--- src/rtl/mips_defs.sv ---
// Shared MIPS32 core definitions: memory opcodes and LSU FSM states.
package mips_defs;

  localparam logic [7:0] EXE_LB = 8'h90;
  localparam logic [7:0] EXE_LW = 8'h92;
  localparam logic [7:0] EXE_SB = 8'h98;
  localparam logic [7:0] EXE_SW = 8'h9A;

  typedef enum logic [1:0] {
    IDLE  = 2'd0,
    WAIT  = 2'd1,
    ABORT = 2'd2
  } lsu_state_e;

  function automatic logic is_load(input logic [7:0] op);
    return (op == EXE_LB) || (op == EXE_LW);
  endfunction

  function automatic logic is_store(input logic [7:0] op);
    return (op == EXE_SB) || (op == EXE_SW);
  endfunction

endpackage

--- src/rtl/mem_lsu_if.sv ---
// Data bus req/ack handshake between mem_lsu (master) and memory (slave).
interface mem_lsu_if;
  logic        dbus_req_o;
  logic [3:0]  dbus_we_o;
  logic [31:0] dbus_addr_o;
  logic [31:0] dbus_wdata_o;
  logic        dbus_ack_i;
  logic [31:0] dbus_rdata_i;

  modport master (
    output dbus_req_o, dbus_we_o,
    output dbus_addr_o, dbus_wdata_o,
    input  dbus_ack_i, dbus_rdata_i
  );

  modport slave (
    input  dbus_req_o, dbus_we_o,
    input  dbus_addr_o, dbus_wdata_o,
    output dbus_ack_i, dbus_rdata_i
  );
endinterface

--- src/rtl/lsu_lane_gen.sv ---
// Byte-lane mask, write enables and big-endian store data for the LSU.
module lsu_lane_gen
  import mips_defs::*;
(
  input  logic [7:0]  aluop_i,
  input  logic [1:0]  addr_i,
  input  logic [31:0] din_i,
  output logic [3:0]  dre_o,
  output logic [3:0]  we_o,
  output logic [31:0] wdata_o
);

  logic [3:0] lane;

  assign lane = 4'b1000 >> addr_i;

  always_comb begin
    dre_o   = 4'h0;
    we_o    = 4'h0;
    wdata_o = 32'h0;
    unique case (1'b1)
      aluop_i == EXE_LB: dre_o = lane;
      aluop_i == EXE_LW: dre_o = 4'hF;
      aluop_i == EXE_SB: begin
        dre_o   = lane;
        we_o    = lane;
        wdata_o = {4{din_i[7:0]}};
      end
      aluop_i == EXE_SW: begin
        dre_o   = 4'hF;
        we_o    = 4'hF;
        wdata_o = {din_i[7:0], din_i[15:8],
                   din_i[23:16], din_i[31:24]};
      end
      default: ;
    endcase
  end

endmodule

--- src/rtl/mem_lsu.sv ---
// MEM-stage load/store unit with MEM/WB register.
// Optional MEM_ALIGN_CHECK_EN rejects misaligned LW/SW.
module mem_lsu
  import mips_defs::*;
#(
  parameter int unsigned TIMEOUT = 255
) (
  input  logic        cpu_clk_50M,
  input  logic        rst_n,
  input  logic [7:0]  mem_aluop_i,
  input  logic [4:0]  mem_wa_i,
  input  logic        mem_wreg_i,
  input  logic [31:0] mem_wd_i,
  input  logic [31:0] mem_din_i,
  input  logic        mem_whilo_i,
  input  logic [63:0] mem_hilo_i,
  mem_lsu_if.master   dbus,
  output logic        stall_req_o,
  output logic        bus_err_o,
  output logic [4:0]  wb_wa_o,
  output logic        wb_wreg_o,
  output logic [31:0] wb_dreg_o,
  output logic        wb_mreg_o,
  output logic [3:0]  wb_dre_o,
  output logic [31:0] wb_dm_o,
  output logic        wb_whilo_o,
  output logic [63:0] wb_hilo_o
);

  localparam logic [7:0] CNT_LAST = 8'(TIMEOUT - 1);

  lsu_state_e  state_q, state_d;
  logic [7:0]  cnt_q, cnt_d;
  logic [31:0] hold_addr_q, hold_addr_d;
  logic [3:0]  hold_we_q, hold_we_d;
  logic [31:0] hold_wdata_q, hold_wdata_d;

  logic [3:0]  lane_dre, lane_we;
  logic [31:0] lane_wdata;
  logic        is_ld, is_mem, misal, misal_hit;
  logic        req_c, err_c;
  logic [3:0]  we_c;
  logic [31:0] addr_c, wdata_c;

  logic [4:0]  wa_q, wa_d;
  logic        wreg_q, wreg_d;
  logic [31:0] dreg_q, dreg_d;
  logic        mreg_q, mreg_d;
  logic [3:0]  dre_q, dre_d;
  logic [31:0] dm_q, dm_d;
  logic        whilo_q, whilo_d;
  logic [63:0] hilo_q, hilo_d;

  lsu_lane_gen u_lane_gen (
    .aluop_i (mem_aluop_i),
    .addr_i  (mem_wd_i[1:0]),
    .din_i   (mem_din_i),
    .dre_o   (lane_dre),
    .we_o    (lane_we),
    .wdata_o (lane_wdata)
  );

  assign is_ld  = is_load(mem_aluop_i);
  assign is_mem = is_ld | is_store(mem_aluop_i);

`ifdef MEM_ALIGN_CHECK_EN
  assign misal = ((mem_aluop_i == EXE_LW) ||
                  (mem_aluop_i == EXE_SW)) &&
                 (mem_wd_i[1:0] != 2'b00);
`else
  assign misal = 1'b0;
`endif

  assign misal_hit = (state_q == IDLE) & is_mem & misal;

  always_comb begin
    state_d      = state_q;
    cnt_d        = cnt_q;
    hold_addr_d  = hold_addr_q;
    hold_we_d    = hold_we_q;
    hold_wdata_d = hold_wdata_q;
    req_c        = 1'b0;
    we_c         = 4'h0;
    addr_c       = 32'h0;
    wdata_c      = 32'h0;
    err_c        = 1'b0;
    unique case (state_q)
      IDLE: begin
        if (misal_hit) begin
          err_c = 1'b1;
        end else if (is_mem) begin
          req_c   = 1'b1;
          we_c    = lane_we;
          addr_c  = {mem_wd_i[31:2], 2'b00};
          wdata_c = lane_wdata;
          if (!dbus.dbus_ack_i) begin
            hold_addr_d  = addr_c;
            hold_we_d    = we_c;
            hold_wdata_d = wdata_c;
            cnt_d        = 8'd0;
            state_d      = WAIT;
          end
        end
      end
      // Replay the latched request so upstream churn cannot disturb it
      WAIT: begin
        req_c   = 1'b1;
        we_c    = hold_we_q;
        addr_c  = hold_addr_q;
        wdata_c = hold_wdata_q;
        if (dbus.dbus_ack_i) begin
          state_d = IDLE;
        end else if (cnt_q == CNT_LAST) begin
          state_d = ABORT;
        end else begin
          cnt_d = cnt_q + 8'd1;
        end
      end
      ABORT: begin
        err_c   = 1'b1;
        state_d = IDLE;
      end
      default: state_d = IDLE;
    endcase
  end

  // Reset gates the bus immediately, not at the next edge
  assign dbus.dbus_req_o   = req_c & rst_n;
  assign dbus.dbus_we_o    = we_c & {4{rst_n}};
  assign dbus.dbus_addr_o  = addr_c & {32{rst_n}};
  assign dbus.dbus_wdata_o = wdata_c & {32{rst_n}};
  assign stall_req_o = dbus.dbus_req_o & ~dbus.dbus_ack_i;
  assign bus_err_o   = err_c & rst_n;

  always_comb begin
    wa_d    = 5'd0;
    wreg_d  = 1'b0;
    dreg_d  = 32'h0;
    mreg_d  = 1'b0;
    dre_d   = 4'h0;
    dm_d    = 32'h0;
    whilo_d = 1'b0;
    hilo_d  = 64'h0;
    if (!stall_req_o && !misal_hit) begin
      wa_d    = mem_wa_i;
      wreg_d  = mem_wreg_i;
      dreg_d  = mem_wd_i;
      whilo_d = mem_whilo_i;
      hilo_d  = mem_hilo_i;
      dm_d    = dm_q;
      if (is_ld) begin
        mreg_d = 1'b1;
        dre_d  = lane_dre;
        dm_d   = (state_q == ABORT) ? 32'h0
                                    : dbus.dbus_rdata_i;
      end
    end
  end

  always_ff @(posedge cpu_clk_50M or negedge rst_n) begin
    if (!rst_n) begin
      state_q      <= IDLE;
      cnt_q        <= 8'd0;
      hold_addr_q  <= 32'h0;
      hold_we_q    <= 4'h0;
      hold_wdata_q <= 32'h0;
      wa_q         <= 5'd0;
      wreg_q       <= 1'b0;
      dreg_q       <= 32'h0;
      mreg_q       <= 1'b0;
      dre_q        <= 4'h0;
      dm_q         <= 32'h0;
      whilo_q      <= 1'b0;
      hilo_q       <= 64'h0;
    end else begin
      state_q      <= state_d;
      cnt_q        <= cnt_d;
      hold_addr_q  <= hold_addr_d;
      hold_we_q    <= hold_we_d;
      hold_wdata_q <= hold_wdata_d;
      wa_q         <= wa_d;
      wreg_q       <= wreg_d;
      dreg_q       <= dreg_d;
      mreg_q       <= mreg_d;
      dre_q        <= dre_d;
      dm_q         <= dm_d;
      whilo_q      <= whilo_d;
      hilo_q       <= hilo_d;
    end
  end

  assign wb_wa_o    = wa_q;
  assign wb_wreg_o  = wreg_q;
  assign wb_dreg_o  = dreg_q;
  assign wb_mreg_o  = mreg_q;
  assign wb_dre_o   = dre_q;
  assign wb_dm_o    = dm_q;
  assign wb_whilo_o = whilo_q;
  assign wb_hilo_o  = hilo_q;

endmodule

--- src/flat_wrapper.sv ---
// flat-port wrapper written by rule: the top's interface ports become plain ports
module mem_lsu_flat import mips_defs::*;
#(
  parameter int unsigned TIMEOUT = 255
)
  (cpu_clk_50M, rst_n, mem_aluop_i, mem_wa_i, mem_wreg_i, mem_wd_i, mem_din_i, mem_whilo_i, mem_hilo_i, stall_req_o, bus_err_o, wb_wa_o, wb_wreg_o, wb_dreg_o, wb_mreg_o, wb_dre_o, wb_dm_o, wb_whilo_o, wb_hilo_o, dbus_dbus_req_o, dbus_dbus_we_o, dbus_dbus_addr_o, dbus_dbus_wdata_o, dbus_dbus_ack_i, dbus_dbus_rdata_i);
  mem_lsu_if dbus_i ();
  input  logic cpu_clk_50M;
  input  logic rst_n;
  input  logic [7:0] mem_aluop_i;
  input  logic [4:0] mem_wa_i;
  input  logic mem_wreg_i;
  input  logic [31:0] mem_wd_i;
  input  logic [31:0] mem_din_i;
  input  logic mem_whilo_i;
  input  logic [63:0] mem_hilo_i;
  output logic stall_req_o;
  output logic bus_err_o;
  output logic [4:0] wb_wa_o;
  output logic wb_wreg_o;
  output logic [31:0] wb_dreg_o;
  output logic wb_mreg_o;
  output logic [3:0] wb_dre_o;
  output logic [31:0] wb_dm_o;
  output logic wb_whilo_o;
  output logic [63:0] wb_hilo_o;
  output wire logic [$bits(dbus_i.dbus_req_o)-1:0] dbus_dbus_req_o;
  output wire logic [$bits(dbus_i.dbus_we_o)-1:0] dbus_dbus_we_o;
  output wire logic [$bits(dbus_i.dbus_addr_o)-1:0] dbus_dbus_addr_o;
  output wire logic [$bits(dbus_i.dbus_wdata_o)-1:0] dbus_dbus_wdata_o;
  input wire logic [$bits(dbus_i.dbus_ack_i)-1:0] dbus_dbus_ack_i;
  input wire logic [$bits(dbus_i.dbus_rdata_i)-1:0] dbus_dbus_rdata_i;
  assign dbus_dbus_req_o = dbus_i.dbus_req_o;
  assign dbus_dbus_we_o = dbus_i.dbus_we_o;
  assign dbus_dbus_addr_o = dbus_i.dbus_addr_o;
  assign dbus_dbus_wdata_o = dbus_i.dbus_wdata_o;
  assign dbus_i.dbus_ack_i = dbus_dbus_ack_i;
  assign dbus_i.dbus_rdata_i = dbus_dbus_rdata_i;
  mem_lsu #(.TIMEOUT(TIMEOUT)) u_core (.cpu_clk_50M(cpu_clk_50M), .rst_n(rst_n), .mem_aluop_i(mem_aluop_i), .mem_wa_i(mem_wa_i), .mem_wreg_i(mem_wreg_i), .mem_wd_i(mem_wd_i), .mem_din_i(mem_din_i), .mem_whilo_i(mem_whilo_i), .mem_hilo_i(mem_hilo_i), .dbus(dbus_i), .stall_req_o(stall_req_o), .bus_err_o(bus_err_o), .wb_wa_o(wb_wa_o), .wb_wreg_o(wb_wreg_o), .wb_dreg_o(wb_dreg_o), .wb_mreg_o(wb_mreg_o), .wb_dre_o(wb_dre_o), .wb_dm_o(wb_dm_o), .wb_whilo_o(wb_whilo_o), .wb_hilo_o(wb_hilo_o));
endmodule
--- config.mk ---
export PLATFORM = asap7
export DESIGN_NAME = mem_lsu_flat
export DESIGN_NICKNAME = d
export VERILOG_FILES = /design/src/rtl/mips_defs.sv /design/src/rtl/mem_lsu_if.sv /design/src/rtl/lsu_lane_gen.sv /design/src/rtl/mem_lsu.sv /design/src/flat_wrapper.sv
export SDC_FILE = /design/constraint.sdc
export NUM_CORES = 1
export LEC_CHECK = 0
export ABC_CLOCK_PERIOD_IN_PS = 1130
export BUFFER_PORTS_ARGS = -buffer_cell BUFx2_ASAP7_75t_R
export CORE_ASPECT_RATIO = 1.75
export CORE_UTILIZATION = 41
export CORNER = WC
export DETAILED_ROUTE_END_ITERATION = 8
export PLACE_DENSITY = 0.67
export SYNTH_ARGS = -nofsm -noshare
export SYNTH_HDL_FRONTEND = slang
export SYNTH_HIERARCHICAL = 1
export SYNTH_MINIMUM_KEEP_SIZE = 0
export SYNTH_SLANG_ARGS = --single-unit
--- constraint.sdc ---
# times in ps, capacitances in fF
create_clock -name cpu_clk_50M -period 1130 [get_ports cpu_clk_50M]
set_input_delay 226 -clock cpu_clk_50M [delete_from_list [all_inputs] [get_ports cpu_clk_50M]]
set_output_delay 226 -clock cpu_clk_50M [all_outputs]
set_load 3 [all_outputs]
--- asap7_excerpts/config.mk ---
# Some lines of asap7/config.mk
# A value set with ?= is a default, which the design's own settings replace.
export DONT_USE_CELLS          = *x1p*_ASAP7* *xp*_ASAP7*
export DONT_USE_CELLS          += SDF* ICG*
export IO_PLACER_H             ?= M4
export IO_PLACER_V             ?= M5
export PLACE_DENSITY ?= 0.60
export MIN_ROUTING_LAYER       ?= M2
export MIN_CLK_ROUTING_LAYER   ?= M4
export MAX_ROUTING_LAYER       ?= M7
--- asap7_excerpts/tech.lef ---
# Some lines of asap7/lef/asap7_tech_1x_201209.lef
LAYER M1
  TYPE ROUTING ;
  DIRECTION VERTICAL ;
  PITCH 0.036 ;
  WIDTH 0.018 ;
END M1
LAYER M2
  TYPE ROUTING ;
  DIRECTION HORIZONTAL ;
  WIDTH 0.018 ;
  PITCH 0.045 0.036 ;
END M2
LAYER M3
  TYPE ROUTING ;
  DIRECTION VERTICAL ;
  PITCH 0.036 ;
  WIDTH 0.018 ;
END M3
LAYER M4
  TYPE ROUTING ;
  DIRECTION HORIZONTAL ;
  PITCH 0.048 ;
  WIDTH 0.024 ;
END M4
LAYER M5
  TYPE ROUTING ;
  DIRECTION VERTICAL ;
  PITCH 0.048 ;
  WIDTH 0.024 ;
END M5
LAYER M6
  TYPE ROUTING ;
  DIRECTION HORIZONTAL ;
  PITCH 0.064 ;
  WIDTH 0.032 ;
END M6
LAYER M7
  TYPE ROUTING ;
  DIRECTION VERTICAL ;
  PITCH 0.064 ;
  WIDTH 0.032 ;
  TYPE ROUTING ;
  DIRECTION VERTICAL ;
END M7
# Some lines of asap7/lef/asap7sc7p5t_28_R_1x_220121a.lef
SITE asap7sc7p5t
  CLASS CORE ;
  SIZE 0.054 BY 0.270 ;
END asap7sc7p5t
--- asap7_excerpts/setRC.tcl ---
# Some lines of asap7/setRC.tcl
# kohm/um and fF/um, for estimates until the routed wires are extracted.
set_layer_rc -layer M2 -resistance 4.62311E-02 -capacitance 1.84542E-01
set_layer_rc -layer M3 -resistance 3.63251E-02 -capacitance 1.53955E-01
set_layer_rc -layer M4 -resistance 2.03083E-02 -capacitance 1.89434E-01
set_layer_rc -layer M5 -resistance 1.93005E-02 -capacitance 1.71593E-01
set_layer_rc -layer M6 -resistance 1.18619E-02 -capacitance 1.76146E-01
set_layer_rc -layer M7 -resistance 1.25311E-02 -capacitance 1.47030E-01
set_wire_rc -signal -resistance 3.23151E-02 -capacitance 1.73323E-01
set_wire_rc -clock -resistance 5.13971E-02 -capacitance 1.44549E-01
--- asap7_excerpts/cells.lib ---
/* An excerpt, not the whole library; the values are those that the flow read. It holds, for a
   selection of cell families, the type with the most total area after synthesis of the first run.
   Some cells of the worst setup path after synthesis of the first run are included. Some of that
   path's arcs have their delay table, in full. Of an arc's conditions, only those that set its
   delay on the path are kept. The other tables are samples, cut to their first index points. All
   files have the units and conditions of the first. Other cells, attributes and tables are omitted.
   */
/* asap7/lib/NLDM/asap7sc7p5t_AO_RVT_SS_nldm_211120.lib.gz */
library (asap7sc7p5t_AO_RVT_SS_nldm_211120) {
  delay_model : table_lookup;
  capacitive_load_unit (1,ff);
  leakage_power_unit : "1pW";
  time_unit : "1ps";
  voltage_unit : "1V";
  input_threshold_pct_fall : 50;
  input_threshold_pct_rise : 50;
  nom_temperature : 100;
  nom_voltage : 0.63;
  output_threshold_pct_fall : 50;
  output_threshold_pct_rise : 50;
  slew_lower_threshold_pct_fall : 10;
  slew_lower_threshold_pct_rise : 10;
  slew_upper_threshold_pct_fall : 90;
  slew_upper_threshold_pct_rise : 90;
  operating_conditions (PVT_0P63V_100C) {
    process : 1;
    temperature : 100;
    voltage : 0.63;
  }
  lu_table_template (delay_template_7x7_x1) {
    variable_1 : input_net_transition;
    variable_2 : total_output_net_capacitance;
  }
  cell (AO32x1_ASAP7_75t_R) {
    area : 0.11664;
    leakage_power () {
      value : 1602.66;
    }
    pin (Y) {
      direction : output;
      function : "(A1 * A2 * A3) + (B1 * B2)";
      timing () {
        related_pin : "B1";
        timing_sense : positive_unate;
        timing_type : combinational;
        when : "(A1 * A2 * !A3 * B2)";
        cell_rise (delay_template_7x7_x1) {
          index_1 ("5, 10, 20, 40, 80, 160, 320");
          index_2 ("0.72, 1.44, 2.88, 5.76, 11.52, 23.04, 46.08");
          values ( \
            "32.9091, 39.0274, 49.4927, 68.5822, 105.593, 179.235, 326.334", \
            "34.4663, 40.7022, 51.1411, 70.1372, 107.161, 180.812, 327.904", \
            "37.7144, 43.8297, 54.2877, 73.396, 110.421, 184.07, 331.173", \
            "44.1145, 50.2219, 60.68, 79.8145, 116.867, 190.53, 337.643", \
            "54.5357, 60.8926, 71.5797, 90.8176, 127.884, 201.566, 348.688", \
            "69.0546, 75.7739, 86.7843, 106.297, 143.821, 217.404, 364.516", \
            "88.828, 96.3394, 107.97, 128.001, 165.307, 239.802, 386.571" \
          );
        }
      }
    }
    pin (A1) {
      direction : input;
      capacitance : 0.466978;
      rise_capacitance : 0.464106;
      fall_capacitance : 0.466978;
    }
    pin (A2) {
      direction : input;
      capacitance : 0.382854;
      rise_capacitance : 0.382854;
      fall_capacitance : 0.380172;
    }
    pin (A3) {
      direction : input;
      capacitance : 0.431154;
      rise_capacitance : 0.431154;
      fall_capacitance : 0.427334;
    }
    pin (B1) {
      direction : input;
      capacitance : 0.415392;
      rise_capacitance : 0.415392;
      fall_capacitance : 0.415157;
    }
    pin (B2) {
      direction : input;
      capacitance : 0.373094;
      rise_capacitance : 0.373094;
      fall_capacitance : 0.368904;
    }
  }
}
/* asap7/lib/NLDM/asap7sc7p5t_INVBUF_RVT_SS_nldm_220122.lib.gz */
library (asap7sc7p5t_INVBUF_RVT_SS_nldm_211120) {
  cell (INVx1_ASAP7_75t_R) {
    area : 0.04374;
    leakage_power () {
      value : 707.158;
    }
    pin (Y) {
      direction : output;
      function : "!A";
    }
    pin (A) {
      direction : input;
      capacitance : 0.578766;
      rise_capacitance : 0.578766;
      fall_capacitance : 0.578112;
    }
  }
}
/* asap7/lib/NLDM/asap7sc7p5t_SEQ_RVT_SS_nldm_220123.lib */
library (asap7sc7p5t_SEQ_RVT_SS_nldm_220123) {
  power_lut_template (passive_power_template_7x1) {
    variable_1 : input_transition_time;
  }
  cell (DFFASRHQNx1_ASAP7_75t_R) {
    area : 0.37908;
    leakage_power () {
      value : 4004.39;
    }
    pin (QN) {
      direction : output;
      function : "IQN";
    }
    pin (CLK) {
      direction : input;
      capacitance : 0.433982;
      rise_capacitance : 0.433982;
      fall_capacitance : 0.433396;
      internal_power () {
        when : "(!D * !RESETN * !SETN * !QN)";
        rise_power (passive_power_template_7x1) {
          index_1 ("5, 10");
          values ( \
            "0.212268, 0.210696" \
          );
        }
      }
    }
    pin (D) {
      direction : input;
      capacitance : 0.527811;
      rise_capacitance : 0.527811;
      fall_capacitance : 0.521693;
    }
    pin (RESETN) {
      direction : input;
      capacitance : 0.704025;
      rise_capacitance : 0.704025;
      fall_capacitance : 0.701066;
    }
    pin (SETN) {
      direction : input;
      capacitance : 1.02641;
      rise_capacitance : 1.02641;
      fall_capacitance : 1.0259;
    }
    ff (IQN,IQNN) {
      clear : "!SETN";
      clocked_on : "CLK";
      next_state : "!D";
      preset : "!RESETN";
    }
  }
}
/* asap7/lib/NLDM/asap7sc7p5t_SIMPLE_RVT_SS_nldm_211120.lib.gz */
library (asap7sc7p5t_SIMPLE_RVT_SS_nldm_211120) {
  lu_table_template (delay_template_7x7_x1) {
    variable_1 : input_net_transition;
    variable_2 : total_output_net_capacitance;
  }
  cell (AND2x2_ASAP7_75t_R) {
    area : 0.08748;
    leakage_power () {
      value : 2258.46;
    }
    pin (Y) {
      direction : output;
      function : "(A * B)";
    }
    pin (A) {
      direction : input;
      capacitance : 0.447496;
      rise_capacitance : 0.447496;
      fall_capacitance : 0.437154;
    }
    pin (B) {
      direction : input;
      capacitance : 0.490388;
      rise_capacitance : 0.489888;
      fall_capacitance : 0.490388;
    }
  }
  cell (AND3x1_ASAP7_75t_R) {
    area : 0.08748;
    pin (Y) {
      direction : output;
      function : "(A * B * C)";
      timing () {
        related_pin : "C";
        timing_sense : positive_unate;
        timing_type : combinational;
        cell_rise (delay_template_7x7_x1) {
          index_1 ("5, 10, 20, 40, 80, 160, 320");
          index_2 ("0.72, 1.44, 2.88, 5.76, 11.52, 23.04, 46.08");
          values ( \
            "34.1671, 40.0659, 50.325, 69.287, 106.292, 179.949, 327.05", \
            "35.3801, 41.2775, 51.5243, 70.4893, 107.495, 181.143, 328.236", \
            "37.4584, 43.3285, 53.571, 72.5493, 109.565, 183.218, 330.315", \
            "41.2338, 47.1267, 57.3482, 76.3289, 113.352, 187.009, 334.128", \
            "47.3412, 53.3992, 63.8947, 83.0765, 120.132, 193.68, 340.797", \
            "56.6691, 63.0106, 73.7099, 93.0475, 130.483, 204.179, 351.303", \
            "70.0145, 76.8904, 88.2058, 107.824, 145.312, 219.354, 366.719" \
          );
        }
      }
    }
    pin (A) {
      direction : input;
      capacitance : 0.548668;
      rise_capacitance : 0.547046;
      fall_capacitance : 0.548668;
    }
    pin (B) {
      direction : input;
      capacitance : 0.511133;
      rise_capacitance : 0.511133;
      fall_capacitance : 0.501984;
    }
    pin (C) {
      direction : input;
      capacitance : 0.510343;
      rise_capacitance : 0.510343;
      fall_capacitance : 0.499426;
    }
  }
  cell (NOR2x1_ASAP7_75t_R) {
    area : 0.08748;
    leakage_power () {
      value : 1352.53;
    }
    pin (Y) {
      direction : output;
      function : "(!A * !B)";
      timing () {
        related_pin : "A";
        timing_sense : negative_unate;
        timing_type : combinational;
        cell_rise (delay_template_7x7_x1) {
          index_1 ("5, 10, 20, 40, 80, 160, 320");
          index_2 ("0.72, 1.44, 2.88, 5.76, 11.52, 23.04, 46.08");
          values ( \
            "13.9447, 18.5948, 27.7935, 46.1048, 82.6606, 155.765, 301.882", \
            "15.5768, 20.2614, 29.4979, 47.8339, 84.4189, 157.523, 303.64", \
            "18.4022, 23.1218, 32.4145, 50.7577, 87.365, 160.451, 306.575", \
            "22.2957, 27.9085, 37.6717, 56.067, 92.5607, 165.852, 312.005", \
            "26.8562, 33.9783, 45.6601, 66.0198, 102.768, 176.001, 321.897", \
            "31.4828, 40.9986, 56.349, 81.5461, 122.905, 196.282, 341.894", \
            "34.6355, 47.5962, 68.7047, 101.421, 152.659, 235.855, 382.04" \
          );
        }
      }
    }
    pin (A) {
      direction : input;
      capacitance : 0.940205;
      rise_capacitance : 0.913092;
      fall_capacitance : 0.940205;
    }
    pin (B) {
      direction : input;
      capacitance : 0.955654;
      rise_capacitance : 0.955654;
      fall_capacitance : 0.953931;
    }
  }
}
# Use of the excerpt's cells after synthesis of the first run

Cells by type:

| cell                          | count | area of all instances (µm²) |
|---|---|---|
| DFFASRHQNx1                   | 216   | 81.881 |
| AND2x2                        | 221   | 19.333 |
| INVx1                         | 221   | 9.667 |
| AO32x1                        | 66    | 7.698 |
| NOR2x1                        | 75    | 6.561 |
| AND3x1                        | 7     | 0.612 |
| types not in the excerpt (31) | 239   | 24.436 |
| all cells                     | 1045  | 150.189 |

# Worst setup path after synthesis of the first run, arc by arc

No wires, ideal clock.

Path type: input port to output port
Arrival at the input port: 226.0 ps

Arcs:

| cell   | timing arc | edges        | input transition (ps) | fanout | load (fF) | cell delay (ps) | output arrival (ps) |
|---|---|---|---|---|---|---|---|
| NOR2x1 | A -> Y     | fall -> rise | 0.0                   | 1      | 0.87      | 13.3            | 239.3 |
| AND5x2 | E -> Y     | rise -> rise | 19.4                  | 4      | 2.03      | 63.8            | 303.0 |
| AND3x1 | C -> Y     | rise -> rise | 29.7                  | 3      | 1.60      | 46.3            | 349.4 |
| BUFx3  | A -> Y     | rise -> rise | 33.2                  | 10     | 4.52      | 39.1            | 388.5 |
| BUFx2  | A -> Y     | rise -> rise | 28.0                  | 10     | 4.15      | 42.2            | 430.7 |
| AO32x1 | B1 -> Y    | rise -> rise | 35.4                  | 1      | 0.49      | 40.7            | 471.3 |
| AND2x2 | B -> Y     | rise -> rise | 18.8                  | 1      | 3.00      | 38.6            | 509.9 |

Data arrival time: 509.9 ps
Required time: 904.0 ps
Slack: 394.1 ps

==> results of run 1 <==
[placed cells by master (no fill, tap or decap), types with 2 or more instances in the layout]
| cell | netlist | layout |
|---|---|---|
| DFFASRHQNx1 | 216 | 216 |
| OA21x2 | 31 | 31 |
| INVx1 | 221 | 220 |
| BUFx5 | 0 | 4 |
| BUFx16f | 0 | 10 |
| AO32x1 | 66 | 66 |
| OR4x2 | 2 | 2 |
| AO22x2 | 30 | 30 |
| OR4x1 | 2 | 2 |
| TIEHIx1 | 1 | 216 |
| TIELOx1 | 1 | 2 |
| OR3x1 | 3 | 3 |
| OAI21x1 | 2 | 2 |
| AO221x1 | 2 | 2 |
| BUFx3 | 9 | 2 |
| BUFx2 | 44 | 392 |
| AO21x2 | 1 | 2 |
| AO21x1 | 68 | 67 |
| AND2x2 | 221 | 221 |
| AO22x1 | 2 | 2 |
| BUFx8 | 0 | 5 |
| NAND2x1 | 7 | 7 |
| INVx2 | 2 | 3 |
| NOR2x1 | 75 | 75 |
| OR5x1 | 2 | 2 |
| AND3x1 | 7 | 7 |
[power groups by stage]
stage / sequential (W) / combinational [W] / clock, W
final: 0.000180 / 0.0000794 / 0.000122
after global routing: 0.000180 / 0.0000840 / 0.000129
after CTS: 0.000180 / 0.0000796 / 0.000124
after detailed placement: 0.000182 / 0.0000794 / 0
after global placement: 0.000182 / 0.0000787 / 0
after floorplan: 0.000181 / 0.0000533 / 0
[worst paths after layout]
kind | startpoint | to | slack, ps | cells past startpoint
min reg2reg | u_core/wb_dm_o[18] | u_core/wb_dm_o[18] | 102 | 2
min in group asynchronous | rst_n | u_core/wb_hilo_o[45] | 122 | 1
max | mem_aluop_i[2] | dbus_dbus_we_o[1] | 259 | 8
max in group asynchronous | rst_n | u_core/wb_hilo_o[23] | 802 | 2
min | u_core/wb_dm_o[18] | u_core/wb_dm_o[18] | 102 | 2
max reg2reg | u_core/state_q[0] | u_core/cnt_q[3] | 471 | 6
[state kept, by name, summed over array words and instances (netlist names), 2 cells and up]
register             flops
u_core/wb_hilo_o        64
u_core/hold_wdata_q     32
u_core/hold_we_q         4
u_core/wb_dre_o          4
u_core/state_q           2
u_core/cnt_q             8
u_core/wb_dm_o          32
u_core/wb_wa_o           5
u_core/wb_dreg_o        32
u_core/hold_addr_q      30
[cell families after synthesis]
logic type / after synthesis / share of synthesized area, %
simple gates: 328 / 19.6
buf+inv: 294 / 10.8
compound gates: 203 / 14.8
other cells: 2 / 0.0582
xor+xnor: 2 / 0.223
flops: 216 / 54.5
[critical path, stage by stage]
cell and delay [ps]:
BUFx2 29, NOR2x1 20, AND5x2 68, AND3x1 43, BUFx2 93, AO32x1 74, AND2x2 33, BUFx2 35
[per-stage QoR]
stage | total power (W) | hold slack (ps) | instances | setup slack [ps] | util [%]
finish | 0.000381 | 102 | 1794 | 259 | 53.3
global placement | 0.000261 | 102 | 1775 | 276 | 51.9
floorplan | 0.000234 | 100 | 1261 | 394 | -
global route | 0.000393 | 106 | 1794 | 246 | 53.3
detailed placement | 0.000262 | 103 | 1775 | 271 | 51.9
CTS | 0.000383 | 102 | 1794 | 269 | 53.3
[area by class of cell]
| type | instances | area [µm²] | share of cell area [%] |
|---|---|---|---|
| repair buffers | 399 | 29.4 | 15.2 |
| flip-flops and latches | 216 | 81.9 | 42.5 |
| inverters | 223 | 9.80 | 5.08 |
| clock inverters | 4 | 0.612 | 0.318 |
| tie cells | 218 | 9.54 | 4.95 |
| well taps | 186 | 5.42 | 2.81 |
| multi-input cells | 533 | 52.0 | 27.0 |
| clock buffers | 15 | 4.11 | 2.13 |
[per-layer routing]
metal	GRT usage [%]	up-vias	part of all wire [%]
M2	21.6	5884	34
M1	-	4150	-
M5	3.85	2	6.0
M7	0	-	0
M6	0	0	0
M4	3.94	165	14
M3	19.1	785	46
==> metrics, run 1 <==
status=finished clean; I/O pin count=389; Synth cell types=37; Core Area=362 µm²; placed inst area=188 µm²; grt total ovfl=0; DR DRC count=0; Die Wd=16.5 µm; CTS root buf=BUFx8; number of setup buffers added after CTS=0; Num Clock Sinks=216; NetSw=0.000111 W; Gate power share=20.8%; routed wire length=3740 µm; Worst Skew=8.81 ps; total CTS buffers=13; Layout area overhead=28.4%; max_slew headroom=17.8%; share of post-route cells with drive strength above 1=44.5%; sequential share of the synthesized area=54.5%; drt wl/cell=2.08 µm; total number of vias=10986; leading post-synthesis cells by cell area=DFFASRHQNx1 55%, AND2x2 13%, INVx1 6.4%; Layout fillers=1978; CP arrival=645 ps; crit-path max FO=38; Clk pwr share=32.0%; pwr/cell area=1980 mW/mm²; vias per cell=6.12; Detailed Routing Iterations Pass 1=4; Final ANT Viol Nets=0; CTS Buffer Depth=3; P_int=0.000268 W; M2 Routed Length=1270 µm; Antenna diodes=0; M4 wire length=526 µm; Port Buffers=386; Final Cycle Share=77.1%; Least-Margin Pin Slew=263 ps; top_reg_cell synth=DFFASRHQNx1; Post-CTS Hold Fix Bufs=0; M3 wire length=1720 µm; min cycle time layout=871 ps; Setup TNS Final=0 ps; CTS tree=done; Pins Over Slew Limit=0; Warnings, synthesis=34; Post-CTS Resized=0; share of Yosys cell area claimed by the top area cell type=54.5%; unrepaired setup endpoints after global routing=no; final hold violation count=0; post-route cell area=193 µm²; GRT Total Usage=9.80%; number of global-route vias before repair=10288; Critical Path End Type=primary output; detailed placement HPWL=2860 µm; biggest area consumer among synthesized cells=DFFASRHQNx1; htree depth=1; CP Class=in -> out; first-pass GRT wire length=5640 µm; synthesized area=150 µm²; Seq pwr share=47.1%; Max VDD drop=0.00105 V; Async SR Flop Fraction=100%; Starting DRT DRC Count=329; Worst-path clk slew=23 ps; worst path required time=904 ps; register bit total from synthesis=216; Startpoint Class=input pin; Post-synth top cells=221 x AND2x2, 221 x INVx1, 216 x DFFASRHQNx1, 75 x NOR2x1, 68 x AO21x1; Row Count=93; Worst-Skew Late Latency=112 ps; gp weighted congestion=0.572; pin count of the biggest net entering global routing=83; die area=450 µm²; starting density of the core=41.5%; worst hold path type=reg -> reg; Avg Cell Area, Syn=0.144 µm²; DIE HEIGHT=27.3 µm; Post-Syn Instances=1045; FMAX=1150 MHz; Max-Cap Viols=0; Final Setup Violations=0; Lkg Pwr=1980 nW; nets@finish=1782; Sw Share=29.2%
No activity file was read; power rests on OpenSTA's default activity.
==> run 2: changes to the inputs <==
- ABC_CLOCK_PERIOD_IN_PS: 1130 -> 765
- PLACE_DENSITY: 0.67 -> 0.69
- clock period: 1130 -> 765 ps (I/O delays scaled with it)
==> run 2 against run 1 <==
Against the previous run: hold slack got worse by 68 ps; worst setup slack got worse by 210 ps; critical path type is now reg -> out; non-clock buffer count increased by 8; flip-flop and latch count unchanged; clock-buffer cell count increased by 3; design area increased by 0.84%; total power increased by 52%; cell count increased by 0.56%; global-route usage decreased by 0.081 points; largest power group unchanged; sequential power increased by 47%; die area unchanged; critical path depth decreased by 3.
==> metrics, run 2 (synthesis gave the netlist of run 1 again) <==
Post-CTS Hold Fix Bufs=0 (unchanged); max_slew headroom=25.9% (+8.1 points); GR Layer Usage M2=20.7% (-0.89 points); most common cell after layout, fill and taps aside=BUFx2; Die Wd=16.5 µm (unchanged); I/O pin count=389 (unchanged); unrepaired setup endpoints after global routing=no; crit-path max FO=36 (-5.3%); detailed placement HPWL=2850 µm (-0.23%); drt wl/cell=2.06 µm (-1.1%); DIE HEIGHT=27.3 µm (unchanged); Critical Path End Type=primary output; vias per cell=6.11 (-0.23%); CTS tree=done; Final Setup Violations=0 (unchanged); die area=450 µm² (unchanged); grt total ovfl=0 (unchanged); Largest stage delay, worst path=123 ps (+30 ps); most frequent cells in the layout=392 x BUFx2, 221 x AND2x2, 220 x INVx1; Layout area overhead=29.4%; first-pass GRT wire length=5590 µm (-0.85%); Startpoint Class=flip-flop; M4 Usage GRT=3.93% (-0.0089 points); gp weighted congestion=0.562 (-1.7%); total number of vias=11022 (+0.33%); DR DRC count=0 (unchanged); CTS Buffer Depth=3 (unchanged); status=finished clean; total CTS buffers=13 (unchanged); routed wire length=3720 µm (-0.56%); min cycle time layout=720 ps; max FFs per register=64 (unchanged); htree depth=1 (unchanged); placed inst area=189 µm² (+0.50%); Detailed Routing Iterations Pass 1=4 (unchanged); GRT Total Usage=9.71% (-0.081 points); Setup TNS Final=0 ps (unchanged); Worst Skew=10.6 ps (+1.76 ps); share of post-route cells with drive strength above 1=44.8% (+0.34 points); Cell Chain, Critical Path=INVx3 -> BUFx5 -> AO32x1 -> AND2x2 -> BUFx2; Max-Cap Viols=0 (unchanged); Antenna diodes=0 (unchanged); worst hold path type=in -> async; Final Cycle Share=94.1%; starting density of the core=41.5% (unchanged); Num Clock Sinks=216 (unchanged); pin count of the biggest net entering global routing=66 (-20%); Max VDD drop=0.00137 V (+31%); grt M3 use=19.7% (+0.58 points); CP arrival=567 ps (-79 ps); Starting DRT DRC Count=307 (-6.7%); Port Buffers=386 (unchanged); Worst-path clk slew=24 ps (about the same); Pins Over Slew Limit=0 (unchanged); Row Count=93 (unchanged); post-route cell area=194 µm² (+0.84%); CP Class=reg -> out; gr busiest metal=M2; number of global-route vias before repair=10228 (-0.58%); Worst-Skew Late Latency=116 ps (+3 ps); worst path required time=612 ps (-292 ps); Final ANT Viol Nets=0 (unchanged); final hold violation count=0 (unchanged); pwr/cell area=2970 mW/mm² (+50%); CTS root buf=BUFx8; Least-Margin Pin Slew=237 ps (-25.8 ps); crit path max-delay cell type=DFFASRHQNx1; FMAX=1390 MHz; nets@finish=1790 (+0.45%); Core Area=362 µm² (unchanged); Lkg Pwr=2040 nW (+2.7%)
-- run 2: worst paths after layout --
kind	startpoint	to	slack, ps	cells past startpoint
max	u_core/state_q[0]	dbus_dbus_we_o[2]	45	5
min	rst_n	u_core/wb_hilo_o[40]	35	1
max reg2reg	u_core/state_q[0]	u_core/cnt_q[3]	183	6
min reg2reg	u_core/wb_dm_o[25]	u_core/wb_dm_o[25]	102	2
max in group asynchronous	rst_n	u_core/hold_wdata_q[26]	402	3
min in group cpu_clk_50M	mem_hilo_i[56]	u_core/wb_hilo_o[56]	62	2
-- run 2: critical path, delay by kind of cell (launching register included) --
kind / cells / cell delay [ps]
AO/OA/AOI/OAI: 1 / 51
buffers and inverters: 3 / 211
flip-flops: 1 / 123
AND/OR/NAND/NOR: 1 / 33
-- run 2: cell type report --
cell class,instances,area [µm²]
clock buffer,18,4.69
clock inverter,3,0.700
fill,1895,168
inverter,223,9.81
multi-input combinational,533,52.0
sequential,216,81.9
tap,186,5.42
tie,218,9.54
timing repair buffer,407,30.3
-- run 2: layer usage --
layer	wire [µm]	share of wire [%]	up-vias
M1	-	-	4167
M2	1230	33	5917
M3	1770	48	768
M4	497	13	170
M5	220	5.9	0
M6	0	0	0
M7	0	0	-
-- run 2: what timing repair did --
item                                    CTS  global route
gates resized for setup                   0             1
endpoints found under the setup margin    0            18
setup buffers                             0             0
-- run 2: per-stage QoR --
stage          setup slack, ps  hold WS (ps)  std cells  power, W  util [%]
2_1_floorplan              175           100       1261  0.000345         -
3_3_place_gp              77.7           102       1783  0.000384      52.2
3_5_place_dp              78.2           103       1783  0.000385      52.2
4_1_cts                   28.6          42.4       1804  0.000581      53.7
5_1_grt                   24.8          32.3       1804  0.000596      53.7
6_report                  45.2          34.7       1804  0.000578      53.7
-- run 2: power breakdown --
group | leakage [nW] | switching (W) | internal [W] | total, W
sequential | 532 | 0.0000168 | 0.000247 | 0.000264
combinational | 1390 | 0.0000578 | 0.0000574 | 0.000117
clock | 111 | 0.0000927 | 0.000104 | 0.000197
==> run 3: changes to the inputs <==
- BUFFER_PORTS_ARGS: -buffer_cell BUFx2_ASAP7_75t_R -> default
- CORE_UTILIZATION: 41 -> 55
- DONT_BUFFER_PORTS: default -> 1
- HOLD_SLACK_MARGIN: default -> 12.0
- PLACE_DENSITY: 0.69 -> 0.75
==> run 3 against run 2 <==
Against the previous run: the run now ends with max-slew violations unresolved; register-to-register slack gained 28 ps; highest routed layer unchanged; flip-flop and latch count unchanged; routed wire length fell by 12%; die area fell by 23%; cell count fell by 23%; core utilization is 7.6 points higher; worst setup slack improved by 31 ps; critical path type is now in -> out; hold slack improved by 5.3 ps; largest power group unchanged; global-route usage up 1.2 points; sequential share of layout area up 7.6 points; critical path depth is the same; non-clock buffer count is 392 lower.
==> metrics, run 3 (synthesis gave the netlist of run 1 again) <==
total number of vias=9625 (-13%); pin count of the biggest net entering global routing=272 (+310%); Die Wd=14.5 µm (-12%); Post-CTS Resized=0 (unchanged); failing checks=max-slew violations; Post-CTS Hold Fix Bufs=1 (+1); most common cell after layout, fill and taps aside=AND2x2; grt total ovfl=0 (unchanged); setup slack on the worst flop-to-flop path=211 ps (+28 ps); CP arrival=536 ps (-31 ps); Final Cycle Share=90.1% (-4.0 points); vias per cell=6.95 (+14%); M2 Routed Length=981 µm (-20%); Worst-Skew Late Latency=111 ps (-5 ps); Fin Hold WS=40.0 ps (+5.28 ps); unrepaired setup endpoints after global routing=no; starting density of the core=56.0% (+14 points); min cycle time layout=689 ps (-30.6 ps); Startpoint Class=input pin; Max VDD drop=0.00172 V (+26%); CP Class=in -> out; Row Count=80 (-14%); Final ANT Viol Nets=0 (unchanged); status=complete, but fails checks; DIE HEIGHT=23.9 µm (-13%); total CTS buffers=12 (-1); DP Cell Count=1362 (-24%); die area=346 µm² (-23%); number of setup buffers added after CTS=0 (unchanged); max FFs per register=64 (unchanged); Setup TNS Final=0 ps (unchanged); CTS tree=done; Critical Path End Type=primary output; M3 wire length=1530 µm (-13%); Lkg Pwr=1530 nW (-25%); Final Setup Violations=0 (unchanged); Core Area=268 µm² (-26%); share of post-route cells with drive strength above 1=27.0% (-18 points); fin worst setup slack=75.7 ps (+30.6 ps); Layout area overhead=9.57%; most frequent cells in the layout=221 x AND2x2, 220 x INVx1, 216 x DFFASRHQNx1, 216 x TIEHIx1, 75 x NOR2x1; M4 wire length=492 µm (-1.0%); Antenna diodes=0 (unchanged); pwr/cell area=3200 mW/mm² (+7.8%); CTS root buf=BUFx8; routed wire length=3270 µm (-12%); nets@finish=1397 (-22%); first-pass GRT wire length=4810 µm (-14%); Setup WS pre-CTS=100 ps (+22.1 ps); CTS Buffer Depth=3 (unchanged); drt wl/cell=2.36 µm (+15%); worst path required time=612 ps (about the same); htree depth=1 (unchanged); Starting DRT DRC Count=400 (+30%); Num Clock Sinks=216 (unchanged); Worst-path clk slew=29 ps (+5 ps); detailed placement HPWL=2470 µm (-14%); Detailed Routing Iterations Pass 1=4 (unchanged); FMAX=1450 MHz (+4.4%); GRT Total Usage=11.0% (+1.2 points); Max-Cap Viols=0 (unchanged); crit-path max FO=148 (+310%); I/O pin count=389 (unchanged); max_slew headroom=-5.51% (-31 points); gp weighted congestion=0.617 (+9.7%); Port Buffers=0 (-100%); Least-Margin Pin Slew=338 ps (+100 ps); Pins Over Slew Limit=46 (+46); Total Power=0.000527 W (-8.8%); final hold violation count=0 (unchanged); DR DRC count=0 (unchanged); worst hold path type=in -> reg; number of global-route vias before repair=8791 (-14%); final non-filler cell total=1384 (-23%); Worst Skew=8.77 ps (-1.80 ps)
==> run 3: changes by cell type in the layout (fill, tap and decap cells not counted), sizes merged <==
cell  change
BUF     -397
INV       +3
==> run 3: per-layer routing <==
metal | track usage (%) | share of wire [%]
M4 | 5.30 | 15
M7 | 0 | 0
M3 | 21.9 | 47
M5 | 5.34 | 8.1
M2 | 21.8 | 30
M6 | 0 | 0
==> run 3: path summary, 6_finish.rpt <==
check / startpoint / end / cells after the start
max: rst_n / stall_req_o / 5
min: mem_hilo_i[4] / u_core/wb_hilo_o[4] / 1
max reg2reg: u_core/state_q[0] / u_core/cnt_q[3] / 6
min reg2reg: u_core/hold_addr_q[2] / u_core/hold_addr_q[2] / 2
max in group asynchronous: rst_n / u_core/hold_addr_q[14] / 2
min in group asynchronous: rst_n / u_core/hold_wdata_q[24] / 1
==> run 3: power breakdown <==
group / switching [W] / total (W) / internal [W]
clock: 0.0000880 / 0.000173 / 0.0000845
sequential: 0.0000171 / 0.000265 / 0.000247
combinational: 0.0000501 / 0.0000900 / 0.0000390
total: 0.000155 / 0.000527 / 0.000371
==> run 3: final cells by class <==
type,count,area (µm²)
clock buffers,13,3.73
clock inverters,6,0.787
fillers,1396,104
inverters,223,9.80
multi-input cells,533,52.0
flip-flops and latches,216,81.9
well taps,160,4.67
tie cells,218,9.54
repair buffers,15,2.13
==> run 3: stage by stage <==
step / utilization, % / instance area [µm²]
floorplan: - / 160
global placement: 59.3 / 159
detailed placement: 59.3 / 159
CTS: 61.0 / 164
global route: 61.3 / 165
finish: 61.3 / 165
==> run 3: worst max-delay path, stage by stage <==
cell    delay, ps
BUFx24         31
INVx1          38
OR3x1          60
AO21x2         94
INVx1          68
